<file path="src/rtl/countdown_timer_chain_pkg.sv">
// Shared definitions for the countdown timer chain: FSM encoding, default
// mm:ss moduli, and the load-saturation rule applied to each digit.
package timer_pkg;

  typedef enum logic [1:0] {
    ST_IDLE   = 2'b00,
    ST_RUN    = 2'b01,
    ST_PAUSED = 2'b10,
    ST_DONE   = 2'b11
  } state_t;

  // digit0=10, digit1=6, digit2=10, digit3=6 -> max 59:59
  localparam logic [15:0] DEF_MODULI = 16'h6A6A;

  function automatic int sat_load(input int v, input int m);
    return (v >= m) ? (m - 1) : v;
  endfunction

endpackage

</file>
<file path="src/rtl/countdown_timer_chain_if.sv">
// Control/data bundle between keypad/timebase logic and the timer chain.
interface countdown_timer_chain_if #(
  parameter int NUM_DIGITS = 4,
  parameter int DIGIT_W    = 4
);
  logic                          tick;
  logic                          loadn;
  logic                          start;
  logic                          stop;
  logic [NUM_DIGITS*DIGIT_W-1:0] data_in;
  logic [NUM_DIGITS*DIGIT_W-1:0] data_out;
  logic                          zero;
  logic                          running;
  logic                          done;
  logic [1:0]                    state;

  modport slave (
    input  tick, loadn, start, stop, data_in,
    output data_out, zero, running, done, state
  );

  modport master (
    output tick, loadn, start, stop, data_in,
    input  data_out, zero, running, done, state
  );
endinterface

</file>
<file path="src/rtl/countdown_timer_chain_digit.sv">
// Single modulo-MOD down-counting digit; borrows ripple to the next digit
// only when this digit is at 0 and is itself being decremented.
module counter_digit_mod #(
  parameter int DIGIT_W = 4,
  parameter int MOD     = 10
) (
  input  logic               clock,
  input  logic               clear,
  input  logic               borrow_in,
  input  logic               load,
  input  logic [DIGIT_W-1:0] load_val,
  output logic [DIGIT_W-1:0] value,
  output logic               is_zero,
  output logic               borrow_out
);

  logic [DIGIT_W-1:0] r_val;

  always_ff @(posedge clock or posedge clear) begin
    if (clear)          r_val <= '0;
    else if (load)      r_val <= load_val;
    else if (borrow_in) r_val <= is_zero ? DIGIT_W'(MOD - 1) : r_val - DIGIT_W'(1);
  end

  assign value      = r_val;
  assign is_zero    = (r_val == '0);
  assign borrow_out = borrow_in & is_zero;

endmodule

</file>
<file path="src/rtl/countdown_timer_chain.sv">
// Multi-digit countdown timer: cascaded modulo digits under a small
// IDLE/RUN/PAUSED/DONE run-control FSM.
module countdown_timer_chain
  import timer_pkg::*;
#(
  parameter int                            NUM_DIGITS = 4,
  parameter int                            DIGIT_W    = 4,
  parameter logic [NUM_DIGITS*DIGIT_W-1:0] MODULI     = DEF_MODULI
) (
  input  logic                  clock,
  input  logic                  clear,
  countdown_timer_chain_if.slave bus
);

  state_t r_state, w_nxt;
  logic   r_done, w_done_nxt;
  logic   w_ld, w_clr, w_dec, w_zero, w_one;

  logic [NUM_DIGITS-1:0][DIGIT_W-1:0] w_val, w_ld_val;
  logic [NUM_DIGITS-1:0]              w_is_zero;
  logic [NUM_DIGITS:0]                w_borrow;

  assign w_borrow[0] = w_dec;

  for (genvar gi = 0; gi < NUM_DIGITS; gi++) begin : g_digit
    localparam int FLD   = int'(MODULI[gi*DIGIT_W +: DIGIT_W]);
    // A zero field encodes the full 2^DIGIT_W modulus.
    localparam int MOD_I = (FLD == 0) ? (1 << DIGIT_W) : FLD;

    assign w_ld_val[gi] = w_clr ? '0
                        : DIGIT_W'(sat_load(int'(bus.data_in[gi*DIGIT_W +: DIGIT_W]), MOD_I));

    counter_digit_mod #(.DIGIT_W(DIGIT_W), .MOD(MOD_I)) u_digit (
      .clock      (clock),
      .clear      (clear),
      .borrow_in  (w_borrow[gi]),
      .load       (w_ld | w_clr),
      .load_val   (w_ld_val[gi]),
      .value      (w_val[gi]),
      .is_zero    (w_is_zero[gi]),
      .borrow_out (w_borrow[gi+1])
    );
  end

  assign w_zero = &w_is_zero;
  assign w_one  = (w_val[0] == DIGIT_W'(1)) && ((w_is_zero | NUM_DIGITS'(1)) == '1);

  // Priority: loadn > stop > start > tick; loadn in RUN is treated as absent.
  always_comb begin
    w_nxt      = r_state;
    w_ld       = 1'b0;
    w_clr      = 1'b0;
    w_dec      = 1'b0;
    w_done_nxt = 1'b0;
    if (!bus.loadn && r_state != ST_RUN) begin
      w_ld  = 1'b1;
      w_nxt = ST_IDLE;
    end else if (bus.stop) begin
      case (r_state)
        ST_RUN:    w_nxt = ST_PAUSED;
        ST_PAUSED: begin w_clr = 1'b1; w_nxt = ST_IDLE; end
        ST_DONE:   w_nxt = ST_IDLE;
        default:   w_nxt = r_state;
      endcase
    end else if (bus.start) begin
      if ((r_state == ST_IDLE || r_state == ST_PAUSED) && !w_zero) w_nxt = ST_RUN;
    end else if (bus.tick && r_state == ST_RUN) begin
      w_dec = 1'b1;
      if (w_one) begin
        w_nxt      = ST_DONE;
        w_done_nxt = 1'b1;
      end
    end
  end

  always_ff @(posedge clock or posedge clear) begin
    if (clear) begin
      r_state <= ST_IDLE;
      r_done  <= 1'b0;
    end else begin
      r_state <= w_nxt;
      r_done  <= w_done_nxt;
    end
  end

  assign bus.data_out = w_val;
  assign bus.zero     = w_zero;
  assign bus.running  = (r_state == ST_RUN);
  assign bus.done     = r_done;
  assign bus.state    = r_state;

endmodule

</file>
<file path="src/flat_wrapper.sv">
// flat-port wrapper written by rule: the top's interface ports become plain ports
module countdown_timer_chain_flat import timer_pkg::*;
#(
  parameter int                            NUM_DIGITS = 4,
  parameter int                            DIGIT_W    = 4,
  parameter logic [NUM_DIGITS*DIGIT_W-1:0] MODULI     = DEF_MODULI
)
  (clock, clear, bus_tick, bus_loadn, bus_start, bus_stop, bus_data_in, bus_data_out, bus_zero, bus_running, bus_done, bus_state);
  countdown_timer_chain_if #(.NUM_DIGITS(NUM_DIGITS), .DIGIT_W(DIGIT_W)) bus_i ();
  input  logic clock;
  input  logic clear;
  input wire logic [$bits(bus_i.tick)-1:0] bus_tick;
  input wire logic [$bits(bus_i.loadn)-1:0] bus_loadn;
  input wire logic [$bits(bus_i.start)-1:0] bus_start;
  input wire logic [$bits(bus_i.stop)-1:0] bus_stop;
  input wire logic [$bits(bus_i.data_in)-1:0] bus_data_in;
  output wire logic [$bits(bus_i.data_out)-1:0] bus_data_out;
  output wire logic [$bits(bus_i.zero)-1:0] bus_zero;
  output wire logic [$bits(bus_i.running)-1:0] bus_running;
  output wire logic [$bits(bus_i.done)-1:0] bus_done;
  output wire logic [$bits(bus_i.state)-1:0] bus_state;
  assign bus_i.tick = bus_tick;
  assign bus_i.loadn = bus_loadn;
  assign bus_i.start = bus_start;
  assign bus_i.stop = bus_stop;
  assign bus_i.data_in = bus_data_in;
  assign bus_data_out = bus_i.data_out;
  assign bus_zero = bus_i.zero;
  assign bus_running = bus_i.running;
  assign bus_done = bus_i.done;
  assign bus_state = bus_i.state;
  countdown_timer_chain #(.NUM_DIGITS(NUM_DIGITS), .DIGIT_W(DIGIT_W), .MODULI(MODULI)) u_core (.clock(clock), .clear(clear), .bus(bus_i));
endmodule
</file>
<file path="config.mk">
export PLATFORM = ihp-sg13g2
export DESIGN_NAME = countdown_timer_chain_flat
export DESIGN_NICKNAME = d
export VERILOG_FILES = /design/src/rtl/countdown_timer_chain_pkg.sv /design/src/rtl/countdown_timer_chain_if.sv /design/src/rtl/countdown_timer_chain_digit.sv /design/src/rtl/countdown_timer_chain.sv /design/src/flat_wrapper.sv
export SDC_FILE = /design/constraint.sdc
export NUM_CORES = 1
export LEC_CHECK = 0
export ABC_AREA = 1
export BUFFER_PORTS_ARGS = -buffer_cell sg13g2_buf_2
export CAP_MARGIN = 20
export CORE_ASPECT_RATIO = 1.2
export CORE_MARGIN = 25
export CORE_UTILIZATION = 47
export DETAILED_ROUTE_END_ITERATION = 7
export GPL_TIMING_DRIVEN = 0
export PLACE_DENSITY = 0.82
export SETUP_SLACK_MARGIN = 0.2
export SYNTH_ARGS = -nofsm -noshare
export SYNTH_HDL_FRONTEND = slang
export SYNTH_SLANG_ARGS = --single-unit
</file>
<file path="constraint.sdc">
create_clock -name clock -period 1.3 [get_ports clock]
set_clock_uncertainty 0.15 [all_clocks]
set_input_delay 0.13 -clock clock [delete_from_list [all_inputs] [get_ports clock]]
set_output_delay 0.13 -clock clock [all_outputs]
set_load 0.05 [all_outputs]
</file>
# ---- Word level (Yosys, flattened, before mapping)
# Cells that the tools add are included.
dict set report classes {
  n_addsub 4
  n_lt_le_gt_ge 4
  n_eq_ne 8
  muxes 40
  bitwise_logic 4
  reduce_logical 21
}
# op n
set ops {}
lappend ops {{$mux 4} 20}
lappend ops {{$logic_not 4->1} 4}
lappend ops {{$sub 4x1->4 const B} 4}
lappend ops {{$mux 1} 13}
lappend ops {{$mux 2} 6}
lappend ops {{$ge 4x3->1 const B} 2}
lappend ops {{$ge 4x4->1 const B} 2}
lappend ops {{$reduce_and 4->1} 2}
lappend ops {{$reduce_bool 2->1} 4}
lappend ops {{$reduce_bool 4->1} 2}
lappend ops {{$eq 2x2->1 const B} 2}
lappend ops {{$eq 4x1->1 const B} 1}
lappend ops {{$logic_and 1x1->1} 4}
lappend ops {{$ne 4x1->1 const B} 1}
lappend ops {{$ne 4x2->1 const B} 1}
lappend ops {{$pmux 2 s2} 1}
lappend ops {{$and 1x1->1} 3}
lappend ops {{$eq 3x3->1 const B} 1}
lappend ops {{$eq 2x1->1 const B} 1}
lappend ops {{$logic_not 1->1} 2}
lappend ops {{$logic_not 2->1} 1}
lappend ops {{$ne 2x1->1 const B} 1}
lappend ops {{$reduce_or 2->1} 1}
lappend ops {{$logic_or 1x1->1} 1}
lappend ops {{$or 1x1->1} 1}
dict set report word_totals {
  ff_bits 19
  in_bits 22
  out_inout_bits 21
  wordCells 87
}

# ---- Depth between registers and ports, before layout
# Gate-level depths: netlist (run 1).
dict set report logic_depth {
  ltp_word 11
  mapped_depth 11
  ltp_nobuf 11
}

# ---- Cells and area by module
# A second synthesis (run 1) with hierarchy kept.
dict set report unflattened {
  cells_unflattened 219
  hier_area_um2 2547.2
}
# mod n_inst cells_per_inst area_per_inst_um2 seq_area_each_um2
set by_module_without_submodules {}
lappend by_module_without_submodules {{counter_digit_mod at u_core.g_digit[0].u_digit ...} 2 37 460.8 196.0}
lappend by_module_without_submodules {{counter_digit_mod at u_core.g_digit[1].u_digit ...} 2 36 455.4 196.0}
lappend by_module_without_submodules {countdown_timer_chain 1 73 714.9 147.0}

# ---- Worst setup path before layout (run 1)
# OpenSTA, ideal clock, no wires.
dict set report synth_path {
  path_kind {reg2reg}
  start {register u_core.r_state[1], in the netlist u_core.bus.state[1]}
  end {register u_core.g_digit[3].u_digit.r_val[1]}
  setup_time_ps 124
  t_arrival_ps 1167
  t_required_ps 1026
  slack_ps -141
  path_stages_with_launch 12
  path_buffers 0
  synth_period_minus_slack_ps 1441
  cell_sequence {dfrbpq_1 -> inv_2 -> nand2_2 -> nand2_2 -> nand2_2 -> nor2_2 -> inv_4 -> nand2_2 -> nor2_2 -> nand2_2 -> nor2_1 -> a21oi_1}
}
dict set report synth_via {
  elab_chain_cells 10
  word_cells_on_any_way 20
  classes_between {3 x eq/ne; 10 x mux; 4 x bitwise; 3 x reduce/logical}
}
# item line_no
set synth_rtl {}
lappend synth_rtl {{start, declared} countdown_timer_chain.sv:15} ;# state_t r_state, w_nxt;
lappend synth_rtl {{start signal, assigned} countdown_timer_chain.sv:81} ;# r_state <= w_nxt;
lappend synth_rtl {{$eq 2x1->1} countdown_timer_chain.sv:67} ;# end else if (bus.tick && r_state == ST_RUN) begin
lappend synth_rtl {{$logic_and 1x1->1} countdown_timer_chain.sv:67}
lappend synth_rtl {{$mux 1} countdown_timer_chain.sv:67}
lappend synth_rtl {{$mux 1} countdown_timer_chain.sv:65} ;# end else if (bus.start) begin
lappend synth_rtl {{$mux 1} countdown_timer_chain.sv:58} ;# end else if (bus.stop) begin
lappend synth_rtl {{$mux 1} countdown_timer_chain.sv:55} ;# if (!bus.loadn && r_state != ST_RUN) begin
lappend synth_rtl {{$and 1x1->1 (3 in series)} countdown_timer_chain_digit.sv:27} ;# assign borrow_out = borrow_in & is_zero;
lappend synth_rtl {{$reduce_bool 2->1 (no line)} n/a}
lappend synth_rtl {{end signal, assigned} countdown_timer_chain_digit.sv:21} ;# else if (load) r_val <= load_val;
lappend synth_rtl {{end signal, assigned} countdown_timer_chain_digit.sv:22} ;# else if (borrow_in) r_val <= is_zero ? DIGIT_W'(MOD - 1) : r_val - DIGIT_W'(1);
lappend synth_rtl {{end, declared} countdown_timer_chain_digit.sv:17} ;# logic [DIGIT_W-1:0] r_val;
# Several ways; a longest one is shown, not always the timed one.
# A chain may end at the register's enable or synchronous reset.

# ---- Worst setup path in the final report (run 1)
dict set report layout_path {
  start {register u_core.r_state[1], in the netlist u_core.bus.state[1]}
  end {register u_core.g_digit[1].u_digit.r_val[1]}
}
dict set report layout_via {
  elab_chain_cells 8
  word_cells_on_any_way 18
  classes_between {3 x eq/ne; 10 x mux; 2 x bitwise; 3 x reduce/logical}
}
# item line_no
set layout_rtl {}
lappend layout_rtl {{$eq 2x1->1} countdown_timer_chain.sv:67}
lappend layout_rtl {{$logic_and 1x1->1} countdown_timer_chain.sv:67}
lappend layout_rtl {{$mux 1} countdown_timer_chain.sv:67}
lappend layout_rtl {{$mux 1} countdown_timer_chain.sv:65}
lappend layout_rtl {{$mux 1} countdown_timer_chain.sv:58}
lappend layout_rtl {{$mux 1} countdown_timer_chain.sv:55}
lappend layout_rtl {{$and 1x1->1} countdown_timer_chain_digit.sv:27}
lappend layout_rtl {{$reduce_bool 2->1 (no line)} n/a}
lappend layout_rtl {{end signal, assigned} countdown_timer_chain_digit.sv:21}
lappend layout_rtl {{end signal, assigned} countdown_timer_chain_digit.sv:22}
lappend layout_rtl {{end, declared} countdown_timer_chain_digit.sv:17}
# Several ways; a longest one is shown, not always the timed one.

==> results.yml, run 1 <==
floorplanning:
  start_util_pct: 50.42
  die_y_um: 126.3
  pin_count: 43
  fp.dieW_um: 113.5
  core-area_um2: 4516
  die_area_um2: 14330
  taps: 0
  rows: 19
yosys:
  yosysUniqueCellTypes: 24
  syn_inst: 177
  synth.top_cell.area_share_pct: 40.88
  syn-mean-instance-area_um2: 12.86
  ys_warn_count: 1
  syn-cell-area_um2: 2277
  ys_ff_latch: 19
  synth_largest_area_cell: "dfrbpq_1"
  syn-num-nets: 199
  ys_seq_area_share_pct: 40.88
  ys_top_cells_by_area: "dfrbpq_1 41%, nand2_1 8.3%, inv_1 6.9%"
power_and_ir_drop:
  p_per_area_nw_per_um2: 976.3
  ir_worst_vdd_mv: 23.07
  leakage_nw: 93.73
placement:
  globalplace.congestion: 0.5205
  dp_cells: 224
  dpl.hpwl_mm: 4.310
  numPortBuffers: 42
sta:
  final-setup-viol-count: 12
  rsz0062_at_grt: "true"
  drv_fanout: 0
  hold-worst-slack_ps: 48.82
  fmax_mhz: 720.3
  worstMarginPinSlew_ps: 247.0
  slew_violations: 0
  fin_ws_ps: -88.25
  hold_viol_final: 0
  finalCriticalPeriod_ps: 1388
  maxSlewHeadroom_pct: 90.15
  finalCritPeriodShare_pct: 106.8
setup_path:
  r2r-start: "u_core.bus.state[1]"
  endpoint: "u_core.g_digit[1].u_digit.value[1]"
  worstReg2RegEnd: "u_core.g_digit[1].u_digit.value[1]"
  critical_path.endpoint_type: "register"
  crit_chain: "inv_2 > nand3_1 > nor2b_2 > nor2_2 > inv_4 > nand2_2 > buf_2 > buf_8 > inv_4 > o21ai_1 > a21o_1"
  slowest_delay_ps: 210
  rr_worst_depth: 11
  critPathKind: "register to register"
  cp-start-kind: "register"
  cp.arrival_ps: 1310
  crit_slowest_cell: "dfrbpq_2"
  setup.worst_path.start: "u_core.bus.state[1]"
  cp_max_fo: 4
  required_ps: 1220
  reg2reg_slack_ps: -90
  crit_top_cell: "inv_4"
hold_path:
  hold_path_class: "input port to register"
drt:
  totalWireLength_mm: 8.079
  viasPerCell: 6.135
  avgRoutedWirePerCell_um: 28.65
  first_iter_violations: 221
  drc_errors: 0
  vias: 1730
  dr.pass1.iters: 4
  drtAntennaViolNets: 0
clock_tree:
  ctsHtreeMaxLevel: 2
  clkTransAtPathRegs_ps: 50
  cts-root-buf: "buf_4"
  clock_sinks: 19
  cts_buffers: 5
  cts_buffer_depth: 2
  clock_latency_ps: 200
  cts_tree: "built"
final_layout:
  num_antenna_cells: 0
  regArea_um2: 959.8
  multi_input_comb_area_um2: 1228
  post_route_cells_drive_above_1_share_pct: 43.97
  n_fill_cell: 186
  syn2layout_area_growth_pct: 54.82
  fin_nets: 303
  instances_no_fill: 282
grt:
  grt_pass1_vias: 1510
  grt_overflow: 0
  grt_max_degree: 9
  track_usage_pct: 6.411
  antenna_found_initial: 0
  grt_pass1_wl_mm: 9.849
flow_run:
  drv_cap: 0
status:
  status: "finished with violations"
  violations: "setup timing"
## through the flow
step / worst slack (ps) / TNS [ps] / utilization, % / total power [mW] / instance area, um2
5_1_grt: -164.1 / -1515 / 78.06 / 3.624 / 3525
2_1_floorplan: -38.19 / -146.1 / - / 2.193 / 2332
6_report: -88.25 / -519.7 / 78.06 / 3.442 / 3525
3_5_place_dp: -253.6 / -1423 / 60.87 / 2.544 / 2749
4_1_cts: 71.72 / 0 / 72.96 / 3.141 / 3295
3_3_place_gp: -204.0 / -952.9 / 60.06 / 2.504 / 2713
## final cells by class
cell class              instances  area share (%)
multi-input cells             124           34.84
repair buffers                 97           28.00
flip-flops and latches         19           27.23
inverters                      32           5.970
clock buffers                   7           2.470
plain buffers                   2           1.338
clock inverters                 1          0.1544
## worst min-delay path by stage
stage	endpoint	start	cells past startpoint	slack, ps
floorplan	u_core.bus.done	bus_start	2	100
global placement	u_core.g_digit[1].u_digit.value[2]	u_core.g_digit[1].u_digit.value[2]	2	140
detailed placement	u_core.g_digit[1].u_digit.value[3]	u_core.g_digit[1].u_digit.value[3]	2	140
CTS	u_core.g_digit[0].u_digit.value[0]	bus_data_in[0]	3	6
global route	u_core.g_digit[0].u_digit.value[0]	bus_data_in[0]	3	70
finish	u_core.g_digit[0].u_digit.value[0]	bus_data_in[0]	3	50
## registers in the layout, indices dropped and copies added, names as in the netlist
register / cells
u_core.bus.state: 2
u_core.bus.done: 1
u_core.g_digit.u_digit.value: 16
## metal layers
layer	GRT usage, %	vias to the layer above	wire [um]
Metal5	0	-	0
Metal4	0.5281	0	1006
Metal3	8.899	143	2914
Metal2	17.19	790	4157
Metal1	-	797	-
## power breakdown
group | total, mW | internal [mW] | switching [mW]
sequential | 1.23 | 1.12 | 0.120
combinational | 1.89 | 0.750 | 1.14
clock | 0.312 | 0.161 | 0.151
total | 3.44 | 2.03 | 1.42
## worst max-delay path: cells and delay by family (launching register included)
family | cells | cell delay (ps)
simple gates | 4 | 410
flops | 1 | 210
compound gates | 2 | 210
buf+inv | 5 | 290
## cell usage after synthesis
master,number
nor2b_1,3
nand2b_2,1
or2_1,1
inv_4,1
nand4_1,1
nand3b_1,2
xnor2_1,4
mux2_1,2
o21ai_1,17
dfrbpq_1,19
nor4_1,1
a21oi_1,10
a22oi_1,5
nand3_1,17
a21o_1,4
nor2_2,3
inv_1,29
nor2b_2,1
inv_2,2
nor2_1,19
nand2_1,26
buf_1,2
nand2_2,6
xor2_1,1
## cell families (layout without fill, tap and decap cells)
logic type	Yosys count	after routing	share of synthesized area [%]
AO/OA/AOI/OAI	36	36	15.37
XOR/XNOR	5	5	3.188
buffers and inverters	34	139	8.686
flip-flops	19	19	40.88
multiplexers	2	2	1.594
AND/OR/NAND/NOR	81	81	30.28
## timing repair
| action | in CTS | in global routing |
|---|---|---|
| pin swaps | 17 | 20 |
| cloned | 0 | 0 |
| endpoints found under the setup margin | 19 | 21 |
| setup buffers | 38 | 11 |
| hold buffers | 1 | 0 |
| hold endpoints to repair | 1 | 0 |
| gates resized for setup | 27 | 29 |
## cells in the final DEF, fill, tap and decap left out, types with 4 or more instances in the layout
master,netlist,routed
a21oi_1,10,8
buf_1,2,43
o21ai_1,17,17
nand2_2,6,17
buf_4,0,5
a21o_1,4,4
a22oi_1,5,5
nor2_2,3,10
nor2_1,19,12
buf_8,0,9
inv_2,2,11
nand2_1,26,15
inv_1,29,19
dfrbpq_2,0,16
nand3_1,17,17
buf_2,0,46
xnor2_1,4,4
(Power assumes the default switching activity.)
==> run 2: changes to the inputs <==
--- a/config.mk
+++ b/config.mk
@@ -5,12 +5,13 @@
 export SDC_FILE = /design/constraint.sdc
 export NUM_CORES = 1
 export LEC_CHECK = 0
-export ABC_AREA = 1
+export ABC_AREA = 0
 export BUFFER_PORTS_ARGS = -buffer_cell sg13g2_buf_2
 export CAP_MARGIN = 20
 export CORE_ASPECT_RATIO = 1.2
 export CORE_MARGIN = 25
 export CORE_UTILIZATION = 47
+export CTS_CLUSTER_DIAMETER = 150
 export DETAILED_ROUTE_END_ITERATION = 7
 export GPL_TIMING_DRIVEN = 0
 export PLACE_DENSITY = 0.82
==> run 2 against run 1 <==
Effect of this change: the run still ends with setup timing unresolved; fmax up 2.2%; critical path type unchanged; cell area up 0.26%; sequential share of layout area about the same; clock-buffer cell count down 2; via count down 5.1%; worst hold slack better by 2.0 ps; sequential power down 22%; critical path depth down 3; die area up 1.1%.
==> results.yml, run 2 <==
status:
  status: "finished with violations"
  violations: "setup timing"
clock_tree:
  clkTransAtPathRegs_ps: 40
  cts-root-buf: "buf_4"
  cts_buffers: 5
  clock_latency_ps: 190
  clock_sinks: 19
  ctsHtreeMaxLevel: 2
  cts_tree: "built"
  cts_buffer_depth: 2
drt:
  dr.pass1.iters: 6
  totalWireLength_mm: 7.265
  drtAntennaViolNets: 0
  avgRoutedWirePerCell_um: 27.31
  drc_errors: 0
  vias: 1641
  viasPerCell: 6.169
  first_iter_violations: 114
grt:
  grt_overflow: 0
  antenna_found_initial: 0
  grt_pass1_wl_mm: 10.62
  grt_max_degree: 9
  grt_pass1_vias: 1547
  track_usage_pct: 6.852
yosys:
  ys_warn_count: 1
  syn-cell-area_um2: 2319
  ys_top_cells_by_area: "dfrbpq_1 40%, o21ai_1 7.0%, nor2_1 6.3%"
  syn-mean-instance-area_um2: 13.72
  ys_ff_latch: 19
  synth_largest_area_cell: "dfrbpq_1"
  syn_inst: 169
  synth_common_cells: "20 x nor2_1, 19 x dfrbpq_1, 18 x o21ai_1"
  yosysMostFrequentCell: "nor2_1"
  yosysUniqueCellTypes: 28
  synth.top_cell.area_share_pct: 40.15
  ys_seq_area_share_pct: 40.15
  ys.flop_type: "dfrbpq_1"
  syn-num-nets: 191
setup_path:
  crit_slowest_cell: "dfrbpq_2"
  cp-start-kind: "register"
  reg2reg_slack_ps: -60
  crit_top_cell: "buf_1"
  cp_top_family: "simple AND/OR/NAND/NOR gates"
  worstReg2RegEnd: "u_core.bus.state[1]"
  slowest_delay_ps: 220
  path_depth: 8
  crit_chain: "nor4_2 > buf_1 > and2_2 > nand3_1 > buf_1 > buf_2 > and2_1 > o21ai_1"
  required_ps: 1210
  critical_path.endpoint_type: "register"
  cp.arrival_ps: 1270
  r2r-start: "u_core.g_digit[1].u_digit.value[0]"
  cp_max_fo: 6
  path_buf_inv: 3
  critPathKind: "register to register"
  rr_worst_depth: 8
flow_run:
  drv_cap: 0
final_layout:
  layout_commonest_cell: "buf_2"
  fin_nets: 289
  syn2layout_area_growth_pct: 52.43
  layout_common_cells: "52 x buf_2, 21 x buf_1, 18 x o21ai_1, 18 x dfrbpq_2, 16 x nor2_1"
  n_fill_cell: 173
  post_route_cells_drive_above_1_share_pct: 42.86
  num_antenna_cells: 0
  largest_reg_flops: 16
  fin_area_um2: 3534
floorplanning:
  rows: 19
  core-area_um2: 4551
  die_area_um2: 14490
  pin_count: 43
  die_y_um: 126.9
  start_util_pct: 50.96
  fp.dieW_um: 114.1
  taps: 0
placement:
  place_area_um2: 2798
  preCtsSetupSlack_ps: -118.2
  dpl.hpwl_mm: 4.606
  numPortBuffers: 42
  globalplace.congestion: 0.5583
hold_path:
  hold_end: "u_core.g_digit[0].u_digit.value[3]"
  hold_start: "bus_data_in[3]"
  hold_path_class: "input port to register"
  hold_depth: 3
sta:
  rsz0062_at_grt: "true"
  finalCritPeriodShare_pct: 104.5
  slew_violations: 0
  fmax_mhz: 735.9
  worstMarginPinSlew_ps: 246.1
  finalSetupTns_ps: -222.0
  hold_viol_final: 0
  drv_fanout: 0
  maxSlewHeadroom_pct: 90.18
  fin_ws_ps: -58.87
  finalCriticalPeriod_ps: 1359
  final-setup-viol-count: 5
power_and_ir_drop:
  ir_worst_vdd_mv: 7.188
  leakage_nw: 97.53
  p_per_area_nw_per_um2: 514.6
[run 2: layout make-up]
class	count	area [um2]	area share (%)
Sequential cell	19	963.4	27.26
Clock inverter	1	5.443	0.1540
Timing Repair Buffer	91	979.8	27.72
Multi-Input combinational cell	133	1397	39.53
Inverter	14	83.46	2.361
Buffer	3	32.66	0.9240
Clock buffer	5	72.58	2.053
[run 2: routing by layer]
| layer | global-route usage, % | share of wire, % | routed length [um] | vias up |
|---|---|---|---|---|
| Metal2 | 19.07 | 52 | 3804 | 744 |
| Metal1 | - | - | - | 806 |
| Metal3 | 9.168 | 40 | 2873 | 91 |
| Metal4 | 0.2955 | 8.1 | 588 | 0 |
| Metal5 | 0 | 0 | 0 | - |
[run 2: repair_timing]
action                                  in CTS  in global routing
endpoints found under the setup margin      21                 21
setup buffers                               23                  9
gates cloned                                 0                  0
resized for setup                           23                 19
endpoints found under the hold margin        7                  1
hold buffers                                10                  1
pin swaps                                   13                  9
[run 2: how the worst max path moves through the flow]
stage,from,end,slack [ps]
finish,u_core.g_digit[1].u_digit.value[0],u_core.bus.state[1],-60
global route,u_core.g_digit[1].u_digit.value[3],u_core.bus.state[1],-130
CTS,u_core.g_digit[1].u_digit.value[1],u_core.g_digit[2].u_digit.value[1],30
detailed placement,u_core.bus.state[1],u_core.g_digit[3].u_digit.value[2],-120
global placement,u_core.g_digit[0].u_digit.value[0],u_core.g_digit[1].u_digit.value[2],-50
floorplan,u_core.bus.state[1],u_core.g_digit[1].u_digit.value[2],-30
[run 2: cell families after synthesis]
group / after synthesis / synth area share (%)
simple gates: 88 / 35.84
compound gates: 45 / 19.16
flops: 19 / 40.15
buf+inv: 17 / 4.852
[run 2: report_power, final]
| group | switching [mW] | total (mW) | internal (mW) |
|---|---|---|---|
| logic | 0.337 | 0.574 | 0.236 |
| clock network | 0.137 | 0.281 | 0.144 |
| registers | 0.0710 | 0.965 | 0.894 |
[run 2: through the flow]
stage	hold slack, ps	power, mW	utilization [%]	std cells
2_1_floorplan	38.72	1.264	-	169
3_3_place_gp	127.2	1.392	60.53	211
3_5_place_dp	124.3	1.416	61.48	217
4_1_cts	0.8831	1.764	73.64	256
5_1_grt	46.59	1.902	77.67	266
6_report	50.79	1.819	77.67	266
[run 2: worst register-to-register path, stage delays in order, from the launching register on]
cell and delay (ps):
dfrbpq_2 220, nor4_2 160, buf_1 100, and2_2 100
nand3_1 130, buf_1 110, buf_2 80, and2_1 80
o21ai_1 100
==> run 3: changes to the inputs <==
--- a/config.mk
+++ b/config.mk
@@ -8,13 +8,15 @@
 export ABC_AREA = 0
 export BUFFER_PORTS_ARGS = -buffer_cell sg13g2_buf_2
 export CAP_MARGIN = 20
+export CELL_PAD_IN_SITES_DETAIL_PLACEMENT = 1
+export CELL_PAD_IN_SITES_GLOBAL_PLACEMENT = 1
 export CORE_ASPECT_RATIO = 1.2
 export CORE_MARGIN = 25
-export CORE_UTILIZATION = 47
+export CORE_UTILIZATION = 36
 export CTS_CLUSTER_DIAMETER = 150
 export DETAILED_ROUTE_END_ITERATION = 7
 export GPL_TIMING_DRIVEN = 0
-export PLACE_DENSITY = 0.82
+export PLACE_DENSITY = 0.83
 export SETUP_SLACK_MARGIN = 0.2
 export SYNTH_ARGS = -nofsm -noshare
 export SYNTH_HDL_FRONTEND = slang
==> run 3 against run 2 <==
Effect of this change: the run still ends with setup timing unresolved; global-route usage is 0.84 points lower; wire length rose by 12%; clock-buffer cell count unchanged; clock power rose by 2%; largest power group unchanged.
==> results.yml, run 3 (synthesis gave the netlist of run 2 again) <==
floorplanning:
  die_area_um2: 17000
  start_util_pct: 38.47
  fp.dieW_um: 123.3
  core-area_um2: 6027
  rows: 22
  pin_count: 43
  die_y_um: 137.9
  taps: 0
clock_tree:
  cts_buffers: 5
  cts_buffer_depth: 2
  clock_latency_ps: 190
  cts-root-buf: "buf_4"
  ctsHtreeMaxLevel: 2
  clkTransAtPathRegs_ps: 50
  clock_sinks: 19
  cts_tree: "built"
sta:
  fin_ws_ps: -73.62
  fmax_mhz: 728.0
  hold_viol_final: 0
  drv_fanout: 0
  finalCritPeriodShare_pct: 105.7
  rsz0062_at_grt: "true"
  worstMarginPinSlew_ps: 324.4
  final-setup-viol-count: 9
  maxSlewHeadroom_pct: 87.06
  slew_violations: 0
  finalCriticalPeriod_ps: 1374
hold_path:
  hold_path_class: "input port to register"
  hold_start: "bus_start"
  hold_depth: 3
  hold_end: "u_core.bus.state[0]"
placement:
  numPortBuffers: 42
  place_area_um2: 2798
  dp_cells: 217
  dpl.hpwl_mm: 4.984
  globalplace.congestion: 0.5176
drt:
  first_iter_violations: 142
  drc_errors: 0
  dr.pass1.iters: 4
  vias: 1685
  avgRoutedWirePerCell_um: 29.60
  drtAntennaViolNets: 0
  totalWireLength_mm: 8.141
  viasPerCell: 6.127
setup_path:
  cp-start-kind: "register"
  crit_slowest_cell: "nor4_2"
  rr_worst_depth: 7
  worstReg2RegEnd: "u_core.g_digit[1].u_digit.value[2]"
  critPathKind: "register to register"
  crit_chain: "nor4_2 > buf_1 > nand4_1 > buf_4 > nor2b_1 > a21o_1 > a221oi_1"
  reg2reg_slack_ps: -70
  critical_path.endpoint_type: "register"
  r2r-start: "u_core.g_digit[0].u_digit.value[1]"
  cp.arrival_ps: 1290
  slowest_delay_ps: 220
  cp_max_fo: 5
  required_ps: 1210
final_layout:
  largest_reg_flops: 16
  post_route_cells_drive_above_1_share_pct: 41.45
  layout_common_cells: "52 x buf_2, 36 x buf_1, 18 x o21ai_1, 18 x dfrbpq_2, 15 x nor2_1"
  instances_no_fill: 275
  fin_area_um2: 3547
  layout_commonest_cell: "buf_2"
  syn2layout_area_growth_pct: 52.97
  num_antenna_cells: 0
  n_fill_cell: 442
  fin_nets: 298
grt:
  grt_pass1_wl_mm: 11.46
  antenna_found_initial: 0
  grt_max_degree: 9
  grt_overflow: 0
  grt_pass1_vias: 1597
  track_usage_pct: 6.014
status:
  status: "finished with violations"
  violations: "setup timing"
flow_run:
  drv_cap: 0
power_and_ir_drop:
  ir_worst_vdd_mv: 4.110
  p_per_area_nw_per_um2: 520.2
  leakage_nw: 146.4
==> run 3: cell count changes in the layout (fill, tap and decap cells not counted), moves of 2 or more <==
| cell | previous run | this run |
|---|---|---|
| buf_1 | 21 | 36 |
| nand2_1 | 10 | 8 |
| dlygate4sd3_1 | 11 | 7 |
| nand2_2 | 3 | 5 |
==> run 3: worst max-delay path, delay by kind of cell, from the launching register on <==
| kind | cells | cell delay [ps] |
|---|---|---|
| buf+inv | 2 | 260 |
| simple gates | 3 | 440 |
| compound gates | 2 | 210 |
| flops | 1 | 200 |
==> run 3: worst max-delay path by stage <==
| stage | start | endpoint | slack [ps] |
|---|---|---|---|
| detailed placement | u_core.bus.state[1] | u_core.g_digit[3].u_digit.value[2] | -150 |
| global route | u_core.g_digit[0].u_digit.value[1] | u_core.g_digit[1].u_digit.value[2] | -130 |
| CTS | u_core.g_digit[0].u_digit.value[0] | bus_zero | 40 |
| floorplan | u_core.bus.state[1] | u_core.g_digit[1].u_digit.value[2] | -30 |
| finish | u_core.g_digit[0].u_digit.value[1] | u_core.g_digit[1].u_digit.value[2] | -70 |
| global placement | u_core.g_digit[0].u_digit.value[0] | u_core.g_digit[1].u_digit.value[2] | -60 |
==> run 3: layout make-up <==
class,count,area (um2),area share [%]
Buffer,3,32.66,0.9207
Clock inverter,1,5.443,0.1535
Clock buffer,5,72.58,2.046
Timing Repair Buffer,100,985.2,27.77
Inverter,14,83.46,2.353
Multi-Input combinational cell,133,1404,39.59
Sequential cell,19,963.4,27.16
==> run 3: what timing repair did <==
item,4_1_cts,5_1_grt
resized for setup,22,17
pin swaps,19,14
setup endpoints to repair,21,21
setup buffers,34,11
hold buffers,7,0
hold endpoints to repair,7,0
==> run 3: layer usage <==
metal	routed length (um)	share of wire [%]	GRT usage, %	vias to the layer above
Metal5	0	0	0	-
Metal4	448	5.5	0.1867	0
Metal3	3151	39	8.410	58
Metal2	4541	56	16.43	801
Metal1	-	-	-	826
==> run 3: stage by stage <==
stage	total power [mW]	utilization [%]	hold slack, ps	TNS, ps	setup WS [ps]
finish	1.845	58.85	9.939	-209.8	-73.62
detailed placement	1.420	46.42	122.1	-1138	-150.5
global route	1.917	58.85	7.486	-1052	-125.9
floorplan	1.264	-	38.72	-62.86	-31.54
CTS	1.784	55.90	1.909	0	43.32
global placement	1.405	45.70	120.2	-159.4	-56.54
==> run 3: where the power goes <==
part           internal, mW  switching (mW)
clock network         0.144           0.144
registers             0.893          0.0590
logic                 0.235           0.370
